File: config.mk
export PLATFORM = ihp-sg13g2
export DESIGN_NAME = we_top
export DESIGN_NICKNAME = d
export VERILOG_FILES = /design/src/rtl/we_top.sv
export SDC_FILE = /design/constraint.sdc
export NUM_CORES = 1
export LEC_CHECK = 0
export ABC_AREA = 1
export BUFFER_PORTS_ARGS = -buffer_cell sg13g2_buf_2
export CORE_MARGIN = 25
export CORE_UTILIZATION = 50
export CTS_CLUSTER_SIZE = 6
export DETAILED_ROUTE_END_ITERATION = 8
export GPL_ROUTABILITY_DRIVEN = 0
export PLACE_DENSITY = 0.78
export SETUP_SLACK_MARGIN = 0.02
export SLEW_MARGIN = 5
export SYNTH_ARGS = -nofsm -noshare
export SYNTH_HDL_FRONTEND = slang
export SYNTH_SLANG_ARGS = --single-unit
File: constraint.sdc
create_clock -name clk -period 1.9 [get_ports clk]
set_input_delay 0.19 -clock clk [delete_from_list [all_inputs] [get_ports clk]]
set_output_delay 0.19 -clock clk [all_outputs]
set_load 0.01 [all_outputs]
File: src/rtl/we_top.sv
// -----------------------------------------------------------------------------
// we_top -- WearEChem SPI datapath wrapper
//
// Purpose:
//   On a trigger, a DATA_W-bit command word is loaded into an internal SPI
//   master and shifted out MSB first. MOSI is looped straight back into an
//   internal SPI slave shift register. When the frame ends, the received word
//   is pushed into a small output FIFO that the host drains with a read
//   enable. A single-cycle done_spi pulse marks each completed transfer.
//
// Ports:
//   clk                 in   system clock, all logic on rising edge
//   rst                 in   asynchronous active-low reset (0 = in reset)
//   data_in             in   word to transmit, sampled at transfer start
//   trigger_sys         in   start request, level-sampled while IDLE
//   rd_en_fifo_spi_out  in   FIFO read request
//   done_spi            out  one-cycle pulse per completed transfer
//   fifo_spi_out        out  registered FIFO read data
// -----------------------------------------------------------------------------
module we_top #(
  parameter int DATA_W     = 40,
  parameter int FIFO_DEPTH = 4
) (
  input  logic              clk,
  input  logic              rst,
  input  logic [DATA_W-1:0] data_in,
  input  logic              trigger_sys,
  input  logic              rd_en_fifo_spi_out,
  output logic              done_spi,
  output logic [DATA_W-1:0] fifo_spi_out
);

  localparam int CNT_W = $clog2(DATA_W);
  localparam int PTR_W = $clog2(FIFO_DEPTH);
  localparam int OCC_W = $clog2(FIFO_DEPTH + 1);

  typedef enum logic [1:0] {
    IDLE  = 2'd0,
    LOAD  = 2'd1,
    SHIFT = 2'd2,
    PUSH  = 2'd3
  } state_t;

  state_t state;
  state_t state_next;

  // FSM outputs
  logic cs_n;
  logic load_en;
  logic shift_en;
  logic push_en;

  // SPI datapath
  logic [DATA_W-1:0] master_sr;
  logic [DATA_W-1:0] slave_sr;
  logic [CNT_W-1:0]  bit_cnt;
  logic              last_bit;
  logic              mosi;

  // FIFO
  logic [DATA_W-1:0] mem [FIFO_DEPTH];
  logic [PTR_W-1:0]  wr_ptr;
  logic [PTR_W-1:0]  rd_ptr;
  logic [OCC_W-1:0]  count;
  logic              full;
  logic              empty;
  logic              wr_fire;
  logic              rd_fire;

  assign last_bit = (bit_cnt == CNT_W'(DATA_W - 1));
  assign mosi     = master_sr[DATA_W-1];

  // ---------------------------------------------------------------------------
  // FSM: state register
  // ---------------------------------------------------------------------------
  always_ff @(posedge clk or negedge rst) begin
    if (!rst) begin
      state <= IDLE;
    end else begin
      state <= state_next;
    end
  end

  // ---------------------------------------------------------------------------
  // FSM: next-state logic
  // ---------------------------------------------------------------------------
  always_comb begin
    state_next = state;
    unique case (state)
      IDLE:    if (trigger_sys) state_next = LOAD;
      LOAD:    state_next = SHIFT;
      SHIFT:   if (last_bit) state_next = PUSH;
      PUSH:    state_next = IDLE;
      default: state_next = IDLE;
    endcase
  end

  // ---------------------------------------------------------------------------
  // FSM: output logic
  // ---------------------------------------------------------------------------
  always_comb begin
    cs_n     = 1'b1;
    load_en  = 1'b0;
    shift_en = 1'b0;
    push_en  = 1'b0;
    unique case (state)
      IDLE:  load_en = trigger_sys;
      LOAD:  cs_n = 1'b0;
      SHIFT: begin
        cs_n     = 1'b0;
        shift_en = 1'b1;
      end
      PUSH:  push_en = 1'b1;
      default: ;
    endcase
  end

  // ---------------------------------------------------------------------------
  // SPI master: parallel load at accept, then shift left MSB first
  // ---------------------------------------------------------------------------
  always_ff @(posedge clk or negedge rst) begin
    if (!rst) begin
      master_sr <= '0;
      bit_cnt   <= '0;
    end else if (load_en) begin
      master_sr <= data_in;
      bit_cnt   <= '0;
    end else if (shift_en) begin
      master_sr <= {master_sr[DATA_W-2:0], 1'b0};
      bit_cnt   <= bit_cnt + CNT_W'(1);
    end
  end

  // ---------------------------------------------------------------------------
  // SPI slave: active while cs_n is low. The LOAD cycle (first cycle with
  // cs_n low) clears it so each frame starts from a clean register.
  // ---------------------------------------------------------------------------
  always_ff @(posedge clk or negedge rst) begin
    if (!rst) begin
      slave_sr <= '0;
    end else if (!cs_n) begin
      if (state == LOAD) begin
        slave_sr <= '0;
      end else begin
        slave_sr <= {slave_sr[DATA_W-2:0], mosi};
      end
    end
  end

  // Completion pulse, registered so it is high for the cycle after PUSH.
  always_ff @(posedge clk or negedge rst) begin
    if (!rst) begin
      done_spi <= 1'b0;
    end else begin
      done_spi <= push_en;
    end
  end

  // ---------------------------------------------------------------------------
  // Output FIFO. Full/empty decisions use the occupancy before the edge, so a
  // write into a full FIFO is dropped even if a read happens on the same edge,
  // and a read of an empty FIFO ignores a write on the same edge.
  // ---------------------------------------------------------------------------
  assign full    = (count == OCC_W'(FIFO_DEPTH));
  assign empty   = (count == '0);
  assign wr_fire = push_en && !full;
  assign rd_fire = rd_en_fifo_spi_out && !empty;

  // Storage array kept reset-free so it maps onto RAM.
  always_ff @(posedge clk) begin
    if (wr_fire) begin
      mem[wr_ptr] <= slave_sr;
    end
  end

  always_ff @(posedge clk or negedge rst) begin
    if (!rst) begin
      wr_ptr       <= '0;
      rd_ptr       <= '0;
      count        <= '0;
      fifo_spi_out <= '0;
    end else begin
      if (wr_fire) begin
        wr_ptr <= wr_ptr + PTR_W'(1);
      end
      if (rd_fire) begin
        rd_ptr       <= rd_ptr + PTR_W'(1);
        fifo_spi_out <= mem[rd_ptr];
      end
      unique case ({wr_fire, rd_fire})
        2'b10:   count <= count + OCC_W'(1);
        2'b01:   count <= count - OCC_W'(1);
        default: count <= count;
      endcase
    end
  end

endmodule

# Word-level counts from Yosys, hierarchy flattened
# Memory sizes are Yosys's and may differ from the RTL's. A register that Yosys moved wholly into a read port is not among the register bits.
# Cells that the tools add are included.
totals:
  reg_bits: 96
  ram_bits: 160
  out_inout_bits: 41
  elab_cells: 48
  n_memories: 1
classes:
  addsub: 5
  n_eq_ne: 9
  n_mux: 14
  n_reduce_logical: 11
memory_table:
  columns: ["memory", "depth", "word_bits", "rd", "rd_ports_with_merged_regs", "wr", "line_no", "rtl"]
  rows:
  - ["mem", 4, 40, 1, 1, 1, "61", "logic [DATA_W-1:0] mem [FIFO_DEPTH];"]
op_table:
  columns: ["op", "count"]
  rows:
  - ["2-to-1 mux 40 bit", 3]
  - ["2-to-1 mux 6 bit", 2]
  - ["one-hot mux 2 bit (4 select lines)", 1]
  - ["adder 6 x 1 -> 6 bit (second input constant)", 1]
  - ["== test 2 bit (second input constant)", 3]
  - ["== test 6 bit (second input constant)", 1]
  - ["one-hot mux 3 bit (2 select lines)", 1]
  - ["2-to-1 mux 1 bit", 5]
  - ["adder 2 x 1 -> 2 bit (second input constant)", 2]
  - ["== test 2 x 1 -> 1 bit (second input constant)", 2]
  - ["2-to-1 mux 2 bit", 2]
  - ["!= test 2 bit (second input constant)", 2]
  - ["nonzero test 2 bit", 2]
  - ["adder 3 x 1 -> 3 bit (second input constant)", 1]
  - ["== test 3 bit (second input constant)", 1]
  - ["zero test 1 bit", 3]
  - ["zero test 3 bit", 1]
  - ["subtractor 3 x 1 -> 3 bit (second input constant)", 1]
  - ["logical AND 1 bit", 2]
  - ["zero test 2 bit", 1]
  - ["AND reduction 2 bit", 1]
  - ["OR reduction 2 bit", 1]

# Depth between registers and ports, before layout
# Gate-level depths: netlist (run 1).
logic_depth:
  depth_word: 5
  mapped_depth: 8
  ltp_nobuf: 7

# Worst setup path after synthesis (run 1)
# OpenSTA, ideal clock, no wires.
synth_path:
  path_type: "reg2reg"
  start: "register state[1]"
  end: "memory mem[2][0]"
  setup_ps: 127
  arrival_time_ps: 759
  required_ps: 1773
  path_slack_ps: 1014
  stages_incl_launch_ff: 7
  path_buffers: 2
  period_less_slack_ps: 886
  path_cell_list: "dfrbpq_1 -> nand2_2 -> inv_2 -> nand4_1 -> buf_8 -> buf_8 -> o21ai_1"
synth_between:
  elab_chain_cells: 5
synth_lines:
  columns: ["element", "line_no", "rtl"]
  rows:
  - ["start: declaration", "44", "state_t state;"]
  - ["start signal: assignment", "80", "state <= state_next;"]
  - ["== test 2 bit", "106", "unique case (state)"]
  - ["2-to-1 mux 1 bit", "106", null]
  - ["named net push_en", "51", "logic push_en;"]
  - ["logical AND 1 bit", "166", "assign wr_fire = push_en && !full;"]
  - ["2-to-1 mux 1 bit", "171", "if (wr_fire) begin"]
  - ["2-to-1 mux 1 bit (implied by the code)", "172", "mem[wr_ptr] <= slave_sr;"]
  - ["end: declaration", "61", null]
# The timed path passes the listed nets, and every way through them passes these cells.

# Final worst setup path (run 1)
layout_path:
  start: "register count[0]"
  end: "memory mem[1][39]"
layout_between:
  elab_chain_cells: 5
layout_lines:
  columns: ["element", "line_no", "rtl"]
  rows:
  - ["start: declaration", "64", "logic [OCC_W-1:0] count;"]
  - ["start signal: assignment", "191", "2'b10: count <= count + OCC_W'(1);"]
  - ["start signal: assignment", "192", "2'b01: count <= count - OCC_W'(1);"]
  - ["start signal: assignment", "193", "default: count <= count;"]
  - ["== test 3 bit", "164", "assign full = (count == OCC_W'(FIFO_DEPTH));"]
  - ["zero test 1 bit", "166", null]
  - ["logical AND 1 bit", "166", null]
  - ["2-to-1 mux 1 bit", "171", null]
  - ["2-to-1 mux 1 bit (implied by the code)", "172", null]
# No other way between the ends.

==> flow_metrics.tcl, run 1 <==
set metrics [dict create \
    cap_viol_max_count 0 \
    cts_root_buffer "buf_8" \
    rows 58 \
    drtPass1Iterations 4 \
    cp_slowest_cell "nand4_1" \
    vias_per_cell 5.742 \
    antenna_found_initial 0 \
    power.share.switching_pct 21.23 \
    comb_power_share_pct 14.7 \
    fin_cells 1782 \
    syn_area_um2 24760 \
    die_y_um 272.5 \
    fin_util_pct 59.45 \
    rsz0062_at_grt "no" \
    p_clk_share_pct 35.2 \
    relSlewSlack_pct 79.92 \
    io_buffers 84 \
    post-place-ws_ps 410.7 \
    dieWidth_um 272.5 \
    layout_min_cycle_time_ps 1507 \
    end_kind "register" \
    io_pins 85 \
    dp_hpwl_um 31480 \
    setup_slack_ps 393.1 \
    fin_crit_sh_pct 79.31 \
    post_dp_cell_area_um2 26140 \
    metal3_usage_pct 12.02 \
    antenna_cells 0 \
    finalNetCount 1821 \
    cts_made_buffers 59 \
    h-tree-depth 3 \
    hold_viol_final 0 \
    setup_viol 0 \
    ys_warn_count 1 \
    synth_seq_cells 296 \
    muxShareOfSynthArea_pct 0 \
    tightestPinTransition_ps 503.4 \
    path_cells "nor2_2, nand2_2, nand4_1, buf_1, buf_1, o21ai_1" \
    place_inst 1716 \
    num_vias 10230 \
    grt_pass1_vias 10600 \
    use_metal4_pct 0.1287 \
    cp_max_fo 8 \
    gr-total-overflow 0 \
    p_leak_nw 1426 \
    grt_max_degree 9 \
    clock.fmax_ghz 0.6636 \
    slowest_delay_ps 420 \
    ctsResizeCount 0 \
    avgSynthCellArea_um2 17.75 \
    synth_xor_area_share_pct 0.1759 \
    setup_tns_ps 0 \
    cp.required_ps 2090 \
    cts_tree "done" \
    insertion_delay_ps 330 \
    synth_comb_area_leader "simple AND/OR/NAND/NOR gates" \
    max-vdd-ir-drop_uv 10170 \
    taps 0 \
    core-area_um2 48620 \
    clk_pin_slew_ps 20 \
    internal-power_mw 14.79 \
    synth_compound_area_share_pct 13.98 \
    drv_fanout 0 \
    slew_violations 0 \
    min_path_cells 3 \
    grt_usage_pct 7.649 \
    holdBufCountCts 0 \
    grt_pass1_wl_um 68570 \
    final_design_area_no_fill_um2 28910 \
    clockBufferDepth 3 \
    die-area_um2 74270 \
    synth_simple_gate_area_share_pct 16.81 \
    area_growth_pct 16.75 \
    metal2_usage_pct 19.17 \
    worst_setup_path_start_kind "register" \
    power_density_nw_per_um2 649.5 \
    critPathKind "register to register" \
    min_path_type "input pin to register" \
    busiest_layer "Metal2" \
    route.detailed.drc 0 \
    status "complete, no violations" \
    yosysUniqueCellTypes 23 \
    power_mw 18.77 \
    drt_iter0_drc 459 \
    crit_arrival_ps 1690 \
    cpMostUsedCell "buf_1" \
    power_switching_mw 3.986 \
    cts_setup_buffers 0 \
    finalWirelength_um 42720 \
    layout-drive-gt1-share_pct 13.97 \
    start_util_pct 50.92 \
    clkSinkCount 296 \
    synth_seq_area_share_pct 58.58 \
    reg2reg_depth 6 \
    hold_ws_ps 49.28 \
    fin_skew_ps 9.247 \
    seq_power_share_pct 50.1 \
    synth_cells 1395 \
    wire_per_inst_um 23.97 \
    drtAntennaViolNets 0 \
]
## flip-flops by register name, indices dropped and copies added (netlist names)
name / flops
wr_ptr: 2
count: 3
bit_cnt: 6
state: 2
fifo_spi_out: 40
done_spi: 1
mem: 160
slave_sr: 40
rd_ptr: 2
master_sr: 40
## worst max-delay path: cells and delay by family, from the launching register on
kind                   cells  cell delay [ps]
AOI/OAI and AO/OA          1              120
buffers and inverters      2              460
DFF                        1              210
and+or+nand+nor            3              580
## cell usage in the layout (no fill, tap or decap)
cell      netlist  final
a21oi_1         5      5
a22oi_1        79     79
buf_1          19    160
buf_16          9     56
buf_2          15     94
buf_4           7      1
buf_8          43      9
dfrbpq_1      296    296
inv_1         137    137
inv_2           2      2
inv_4           2      3
nand2_1       140    140
nand2_2        82     82
nand2b_1       80     80
nand3_1        46     46
nand3b_1        2      2
nand4_1         5      5
nor2_1        134    134
nor2_2          2      2
nor3_1          4      4
o21ai_1       282    282
tiehi           1    160
xnor2_1         3      3
## power by group through the flow
stage	logic [mW]	clock network (mW)	registers, mW
floorplan	1.79	0	9.49
global placement	2.70	0	9.45
detailed placement	2.77	0	9.47
CTS	2.80	6.65	9.41
global route	3.15	6.90	9.45
finish	2.77	6.61	9.40
## path summary, 6_finish.rpt
| check | from | endpoint | slack (ps) |
|---|---|---|---|
| max | count[0]$_DFFE_PN0P_ | mem[1][39]$_DFFE_PP_ | 390 |
| min | data_in[0] | master_sr[0]$_DFFE_PN0P_ | 50 |
| max reg2reg | count[0]$_DFFE_PN0P_ | mem[1][39]$_DFFE_PP_ | 390 |
| min reg2reg | mem[0][10]$_DFFE_PP_ | mem[0][10]$_DFFE_PP_ | 290 |
| max in group asynchronous | rst | fifo_spi_out[32]$_DFFE_PN0P_ | 1200 |
| min in group asynchronous | rst | slave_sr[0]$_DFFE_PN0P_ | 250 |
## layer usage
| layer | share of wire (%) | routed length, um |
|---|---|---|
| Metal4 | 2.9 | 1232 |
| Metal2 | 53 | 22830 |
| Metal5 | 0 | 0 |
| Metal3 | 44 | 18660 |
## synthesized netlist by cell type
| cell | count | area [um^2] |
|---|---|---|
| inv_2 | 2 | 14.52 |
| dfrbpq_1 | 296 | 14500 |
| buf_8 | 43 | 1014 |
| buf_4 | 7 | 101.6 |
| a21oi_1 | 5 | 45.36 |
| nand2b_1 | 80 | 725.8 |
| xnor2_1 | 3 | 43.55 |
| a22oi_1 | 79 | 857.0 |
| tiehi | 1 | 7.258 |
| buf_1 | 19 | 137.9 |
| buf_2 | 15 | 136.1 |
| nand2_2 | 82 | 892.7 |
| nand3b_1 | 2 | 25.40 |
| o21ai_1 | 282 | 2558 |
| nand2_1 | 140 | 1016 |
| nor2_2 | 2 | 21.77 |
| nor2_1 | 134 | 972.5 |
| nand4_1 | 5 | 54.43 |
| nand3_1 | 46 | 417.3 |
| nor3_1 | 4 | 36.29 |
| inv_4 | 2 | 21.77 |
| buf_16 | 9 | 408.2 |
| inv_1 | 137 | 745.7 |
## final cells by class
class,instances,area [um^2]
Timing Repair Buffer,255,2029
Tie cell,160,1161
Fill cell,2453,19710
Clock buffer,65,2752
Sequential cell,296,14500
Inverter,141,782.0
Clock inverter,1,10.89
Multi-Input combinational cell,864,7669
## kinds of logic after synthesis
logic type                Yosys count
other                               1
xor gates and xnor gates            3
AOI/OAI and AO/OA                 366
DFF                               296
buffers and inverters             234
and+or+nand+nor                   495
Note: power is estimated with default switching activity, not from simulation.
==> run 2: changes to the inputs <==
==> constraint.sdc (replaced) <==
create_clock -name clk -period 1.51 [get_ports clk]
set_input_delay 0.151 -clock clk [delete_from_list [all_inputs] [get_ports clk]]
set_output_delay 0.151 -clock clk [all_outputs]
set_load 0.01 [all_outputs]
==> run 2 against run 1 <==
Compared with the run above:
- wire length is 0.27% higher
- clock power increased by 26%
- worst hold slack got worse by 21 ps
- via count is 0.81% higher
- first-iteration DRC count is 4.1% higher
- count of clock-buffer cells in the layout stayed put
- sequential power up 26%
- final cell count rose by 1.6%
- cell area rose by 1.4%
- fmax rose by 14%
- non-clock buffer count is 29 higher
- power up 26%
==> flow_metrics.tcl, run 2 (same netlist as run 1, synthesis figures left out) <==
set metrics [dict create \
    status "complete, no violations" \
    ctsResizeCount 0 \
    io_buffers 84 \
    insertion_delay_ps 330 \
    start_util_pct 50.92 \
    hold_viol_final 0 \
    clockBufferDepth 3 \
    multi_input_area_um2 7669 \
    cap_viol_max_count 0 \
    crit_arrival_ps 1510 \
    seqCellArea_um2 14500 \
    cts_tree "done" \
    die-area_um2 74270 \
    route.detailed.drc 0 \
    clock.fmax_ghz 0.7569 \
    fin_skew_ps 8.096 \
    area_growth_pct 18.40 \
    dp_hpwl_um 31300 \
    end_kind "register" \
    fin_util_pct 60.29 \
    layout_min_cycle_time_ps 1321 \
    antenna_found_initial 0 \
    slew_violations 0 \
    critPathKind "register to register" \
    cp.required_ps 1700 \
    vias_per_cell 5.696 \
    num_vias 10320 \
    die_y_um 272.5 \
    taps 0 \
    fin_crit_sh_pct 87.50 \
    drtAntennaViolNets 0 \
    cts_root_buffer "buf_8" \
    cts_made_buffers 59 \
    largest_reg_flops 160 \
    power_density_nw_per_um2 807.3 \
    clk_pin_slew_ps 20 \
    finalWirelength_um 42830 \
    layout_commonest_cell "dfrbpq_1" \
    layout-drive-gt1-share_pct 14.19 \
    grt_pass1_wl_um 68030 \
    finalNetCount 1850 \
    regMostFlops "mem" \
    drv_fanout 0 \
    grt_usage_pct 7.602 \
    drtPass1Iterations 4 \
    cts_setup_buffers 0 \
    worst_setup_path_start_kind "register" \
    cp_max_fo 8 \
    min_path_type "input pin to register" \
    final_cell_mix "296 x dfrbpq_1, 282 x o21ai_1, 164 x buf_1, 160 x tiehi, 140 x nand2_1" \
    drt_iter0_drc 478 \
    n_fill_cell 2389 \
    grt_pass1_vias 10520 \
    grt_max_degree 9 \
    core-area_um2 48620 \
    rows 58 \
    h-tree-depth 3 \
    max-vdd-ir-drop_uv 12430 \
    wire_per_inst_um 23.65 \
    gr-total-overflow 0 \
    clkSinkCount 296 \
    dieWidth_um 272.5 \
    rsz0062_at_grt "no" \
    antenna_cells 0 \
    setup_tns_ps 0 \
    tightestPinTransition_ps 313.5 \
    holdBufCountCts 15 \
    setup_viol 0 \
    p_leak_nw 1415 \
    relSlewSlack_pct 87.50 \
    io_pins 85 \
]
==> run 2: cell types whose count changed in the layout (fill, tap and decap cells not counted), sizes merged <==
cell	before	now
buf	320	332
dlygate4sd3	0	17
==> run 2: worst max-delay path, stage by stage (launching register included) <==
cell and delay [ps]:
dfrbpq_1 200, nor2_2 140, nand2_2 120, nand4_1 80
buf_1 200, buf_1 140, buf_1 170, nand2_1 80
o21ai_1 40
==> run 2: metal layers <==
layer / routed length [um] / up-vias / global-route usage [%]
Metal1: - / 5484 / -
Metal2: 23160 / 4665 / 19.03
Metal3: 18810 / 167 / 12.07
Metal4: 857 / 0 / 0
Metal5: 0 / - / 0
==> run 2: worst paths after layout <==
kind,start,end,slack (ps),cells past startpoint
min reg2reg,mem[1][3]$_DFFE_PP_,mem[1][3]$_DFFE_PP_,290,2
min in group asynchronous,rst,fifo_spi_out[39]$_DFFE_PN0P_,260,2
max,count[0]$_DFFE_PN0P_,mem[0][25]$_DFFE_PP_,190,8
max reg2reg,count[0]$_DFFE_PN0P_,mem[0][25]$_DFFE_PP_,190,8
min,data_in[22],master_sr[22]$_DFFE_PN0P_,30,3
max in group asynchronous,rst,fifo_spi_out[16]$_DFFE_PN0P_,880,3
==> run 2: through the flow <==
step	worst slack, ps	instance area (um^2)	hold WS, ps	std cells	power [mW]
detailed placement	215.9	26270	278.9	1728	15.42
CTS	191.7	29280	0.005912	1809	23.77
global route	95.67	29310	1.657	1811	24.55
global placement	273.3	26260	275.6	1726	15.32
floorplan	623.8	25910	248.0	1554	14.19
finish	188.8	29310	28.36	1811	23.66
==> run 2: cell type report <==
class / instances / share of cell area [%]
Clock buffer: 65 / 9.390
Clock inverter: 1 / 0.03714
Inverter: 141 / 2.668
Multi-Input combinational cell: 864 / 26.16
Sequential cell: 296 / 49.47
Tie cell: 160 / 3.961
Timing Repair Buffer: 284 / 8.313
==> run 2: report_power, final <==
group | internal (mW) | switching, mW | total (mW)
sequential | 11.6 | 0.261 | 11.8
combinational | 1.31 | 2.21 | 3.52
clock | 5.78 | 2.54 | 8.32
total | 18.7 | 5.01 | 23.7
==> run 3: changes to the inputs <==
--- a/config.mk
+++ b/config.mk
@@ -5,13 +5,13 @@
 export SDC_FILE = /design/constraint.sdc
 export NUM_CORES = 1
 export LEC_CHECK = 0
-export ABC_AREA = 1
 export BUFFER_PORTS_ARGS = -buffer_cell sg13g2_buf_2
 export CORE_MARGIN = 25
 export CORE_UTILIZATION = 50
 export CTS_CLUSTER_SIZE = 6
 export DETAILED_ROUTE_END_ITERATION = 8
 export GPL_ROUTABILITY_DRIVEN = 0
+export MAX_ROUTING_LAYER = Metal4
 export PLACE_DENSITY = 0.78
 export SETUP_SLACK_MARGIN = 0.02
 export SLEW_MARGIN = 5
==> run 3 against run 2 <==
Compared with the run above:
- synthesized cell count down 29%
- worst setup slack worse by 47 ps
- sequential power up 47%
- critical path depth down 3
- die area down 1.9%
- cell area down 0.85%
- count of clock-buffer cells in the layout unchanged
- highest routed layer unchanged
==> flow_metrics.tcl, run 3 <==
set metrics [dict create \
    status "complete, no violations" \
    vias_per_cell 6.003 \
    clock.fmax_ghz 0.7308 \
    critPathKind "register to register" \
    synth_largest_area_cell "dfrbpq_1" \
    antenna_cells 0 \
    cpMostUsedCell "nand2_1" \
    largest_reg_flops 160 \
    core-area_um2 47260 \
    io_pins 85 \
    holdBufCountCts 9 \
    grt_usage_pct 9.435 \
    p_leak_nw 1389 \
    die-area_um2 72860 \
    synth_seq_area_share_pct 59.96 \
    fin_util_pct 61.49 \
    r2r_end "master_sr[24]$_DFFE_PN0P_" \
    taps 0 \
    insertion_delay_ps 330 \
    fin_crit_sh_pct 90.62 \
    layout_commonest_cell "dfrbpq_1" \
    setup_slack_ps 141.7 \
    grt_pass1_vias 8781 \
    cts_root_buffer "buf_8" \
    cts_tree "done" \
    drtAntennaViolNets 0 \
    end_kind "register" \
    gr-total-overflow 0 \
    p_clk_share_pct 25.5 \
    slowest_delay_ps 440 \
    final_design_area_no_fill_um2 29060 \
    crit_arrival_ps 1580 \
    synth_xor_area_share_pct 0.4202 \
    synth_top_area_share_pct 59.96 \
    synth_comb_area_leader "multiplexers" \
    setup_tns_ps 0 \
    timing.rr.start "state[1]$_DFFE_PN0P_" \
    dieWidth_um 269.9 \
    drtPass1Iterations 4 \
    clkSinkCount 296 \
    dp_hpwl_um 27600 \
    max-vdd-ir-drop_uv 17410 \
    route.detailed.drc 0 \
    cp.required_ps 1720 \
    slew_violations 0 \
    setup_viol 0 \
    yosysUniqueCellTypes 31 \
    final_cell_mix "296 x dfrbpq_1, 204 x mux2_1, 160 x tiehi, 121 x nand2_1, 114 x buf_2" \
    clockBufferDepth 3 \
    synth_compound_area_share_pct 3.850 \
    post_dp_cell_area_um2 25880 \
    r2r_setup_slack_ps 140 \
    die_y_um 269.9 \
    internal-power_mw 25.63 \
    layout-drive-gt1-share_pct 14.51 \
    whs_endpoint "master_sr[34]$_DFFE_PN0P_" \
    area_growth_pct 20.17 \
    grt_max_degree 9 \
    path_cells "o21ai_1, buf_4, buf_1, nand2_1, nand2_1" \
    post-place-ws_ps 173.5 \
    finalWirelength_um 38300 \
    muxShareOfSynthArea_pct 21.61 \
    tightestPinTransition_ps 497.8 \
    cp_slowest_cell "o21ai_1" \
    finalNetCount 1383 \
    h-tree-depth 3 \
    grt_pass1_wl_um 59700 \
    min_path_type "input pin to register" \
    synth_seq_cells 296 \
    hp-start "data_in[34]" \
    reg2reg_depth 5 \
    avgSynthCellArea_um2 24.28 \
    hold_viol_final 0 \
    ctsResizeCount 0 \
    power_density_nw_per_um2 1123 \
    cts_setup_buffers 0 \
    min_path_cells 3 \
    comb_power_share_pct 21.6 \
    synth_cells 996 \
    rows 57 \
    cp_max_fo 8 \
    ys_warn_count 1 \
    io_buffers 84 \
    clk_pin_slew_ps 20 \
    fin_skew_ps 7.329 \
    ys.flop_type "dfrbpq_1" \
    drt_iter0_drc 343 \
    drv_fanout 0 \
    num_vias 8068 \
    power_switching_mw 6.993 \
    syn_area_um2 24180 \
    regMostFlops "mem" \
    seq_power_share_pct 52.9 \
    synth_simple_gate_area_share_pct 8.486 \
    worst_setup_path_start_kind "register" \
    antenna_found_initial 0 \
    power.share.switching_pct 21.43 \
    cap_viol_max_count 0 \
    rsz0062_at_grt "no" \
    ys_top_cells_by_count "296 x dfrbpq_1, 204 x mux2_1, 121 x nand2_1" \
    synth.area.top_cells "dfrbpq_1 60%, mux2_1 15%, mux4_1 6.3%" \
    post-synth-top-count-cell "dfrbpq_1" \
    layout_min_cycle_time_ps 1368 \
    relSlewSlack_pct 80.15 \
    cts_made_buffers 59 \
    start_util_pct 51.17 \
    wire_per_inst_um 28.49 \
]
[run 3: changes by cell type after synthesis, sizes merged, moves of 20 or more]
cell,before,now
o21ai,282,11
mux2,0,204
inv,141,7
nor2,136,8
nand2,222,123
nand3,46,5
a22oi,79,39
mux4,0,40
nand2b,80,41
a21oi,5,43
and3,0,38
buf,93,113
[run 3: worst max-delay path by stage]
| stage | start | slack (ps) | end |
|---|---|---|---|
| floorplan | state[1]$_DFFE_PN0P_ | 460 | mem[3][38]$_DFFE_PP_ |
| detailed placement | state[1]$_DFFE_PN0P_ | 170 | mem[2][14]$_DFFE_PP_ |
| CTS | state[1]$_DFFE_PN0P_ | 150 | mem[2][26]$_DFFE_PP_ |
| global placement | state[1]$_DFFE_PN0P_ | 250 | mem[1][30]$_DFFE_PP_ |
| global route | state[1]$_DFFE_PN0P_ | 50 | mem[2][11]$_DFFE_PP_ |
| finish | state[1]$_DFFE_PN0P_ | 140 | master_sr[24]$_DFFE_PN0P_ |
[run 3: per-layer routing]
| metal | track usage, % | wire length (um) | vias up |
|---|---|---|---|
| Metal1 | - | - | 4292 |
| Metal2 | 16.37 | 20580 | 3680 |
| Metal3 | 11.41 | 17330 | 96 |
| Metal4 | 0 | 396 | 0 |
| Metal5 | - | 0 | - |
[run 3: cell type report]
cell class,instances,area (um^2)
clock inverters,1,10.89
inverters,7,38.10
fillers,2132,18200
flip-flops and latches,296,14500
clock buffers,65,2752
multi-input cells,579,8312
tie cells,160,1161
repair buffers,236,2288
[run 3: through the flow]
step	hold slack, ps	power, mW	cells
global route	0.8396	33.98	1344
finish	28.68	32.63	1344
floorplan	246.6	22.45	1155
detailed placement	280.1	24.38	1252
CTS	0.3861	32.77	1327
global placement	275.6	24.11	1250
[run 3: cells by family after synthesis]
kind of cell           after synthesis
XOR/XNOR                             7
buffers and inverters              120
multiplexers                       244
other                                1
AND/OR/NAND/NOR                    234
flip-flops                         296
AO/OA/AOI/OAI                       94
[run 3: worst max-delay path: cells and delay by family, from the launching register on]
kind / cells / cell delay [ps]
buffers and inverters: 2 / 410
AND/OR/NAND/NOR: 2 / 160
flip-flops: 1 / 240
AO/OA/AOI/OAI: 1 / 440
[run 3: power groups by stage]
| stage | clock network [mW] | logic, mW | registers, mW |
|---|---|---|---|
| 2_1_floorplan | 0 | 5.98 | 16.5 |
| 3_3_place_gp | 0 | 6.82 | 17.3 |
| 3_5_place_dp | 0 | 6.99 | 17.4 |
| 4_1_cts | 8.35 | 7.09 | 17.3 |
| 5_1_grt | 8.66 | 7.70 | 17.6 |
| 6_report | 8.31 | 7.05 | 17.3 |
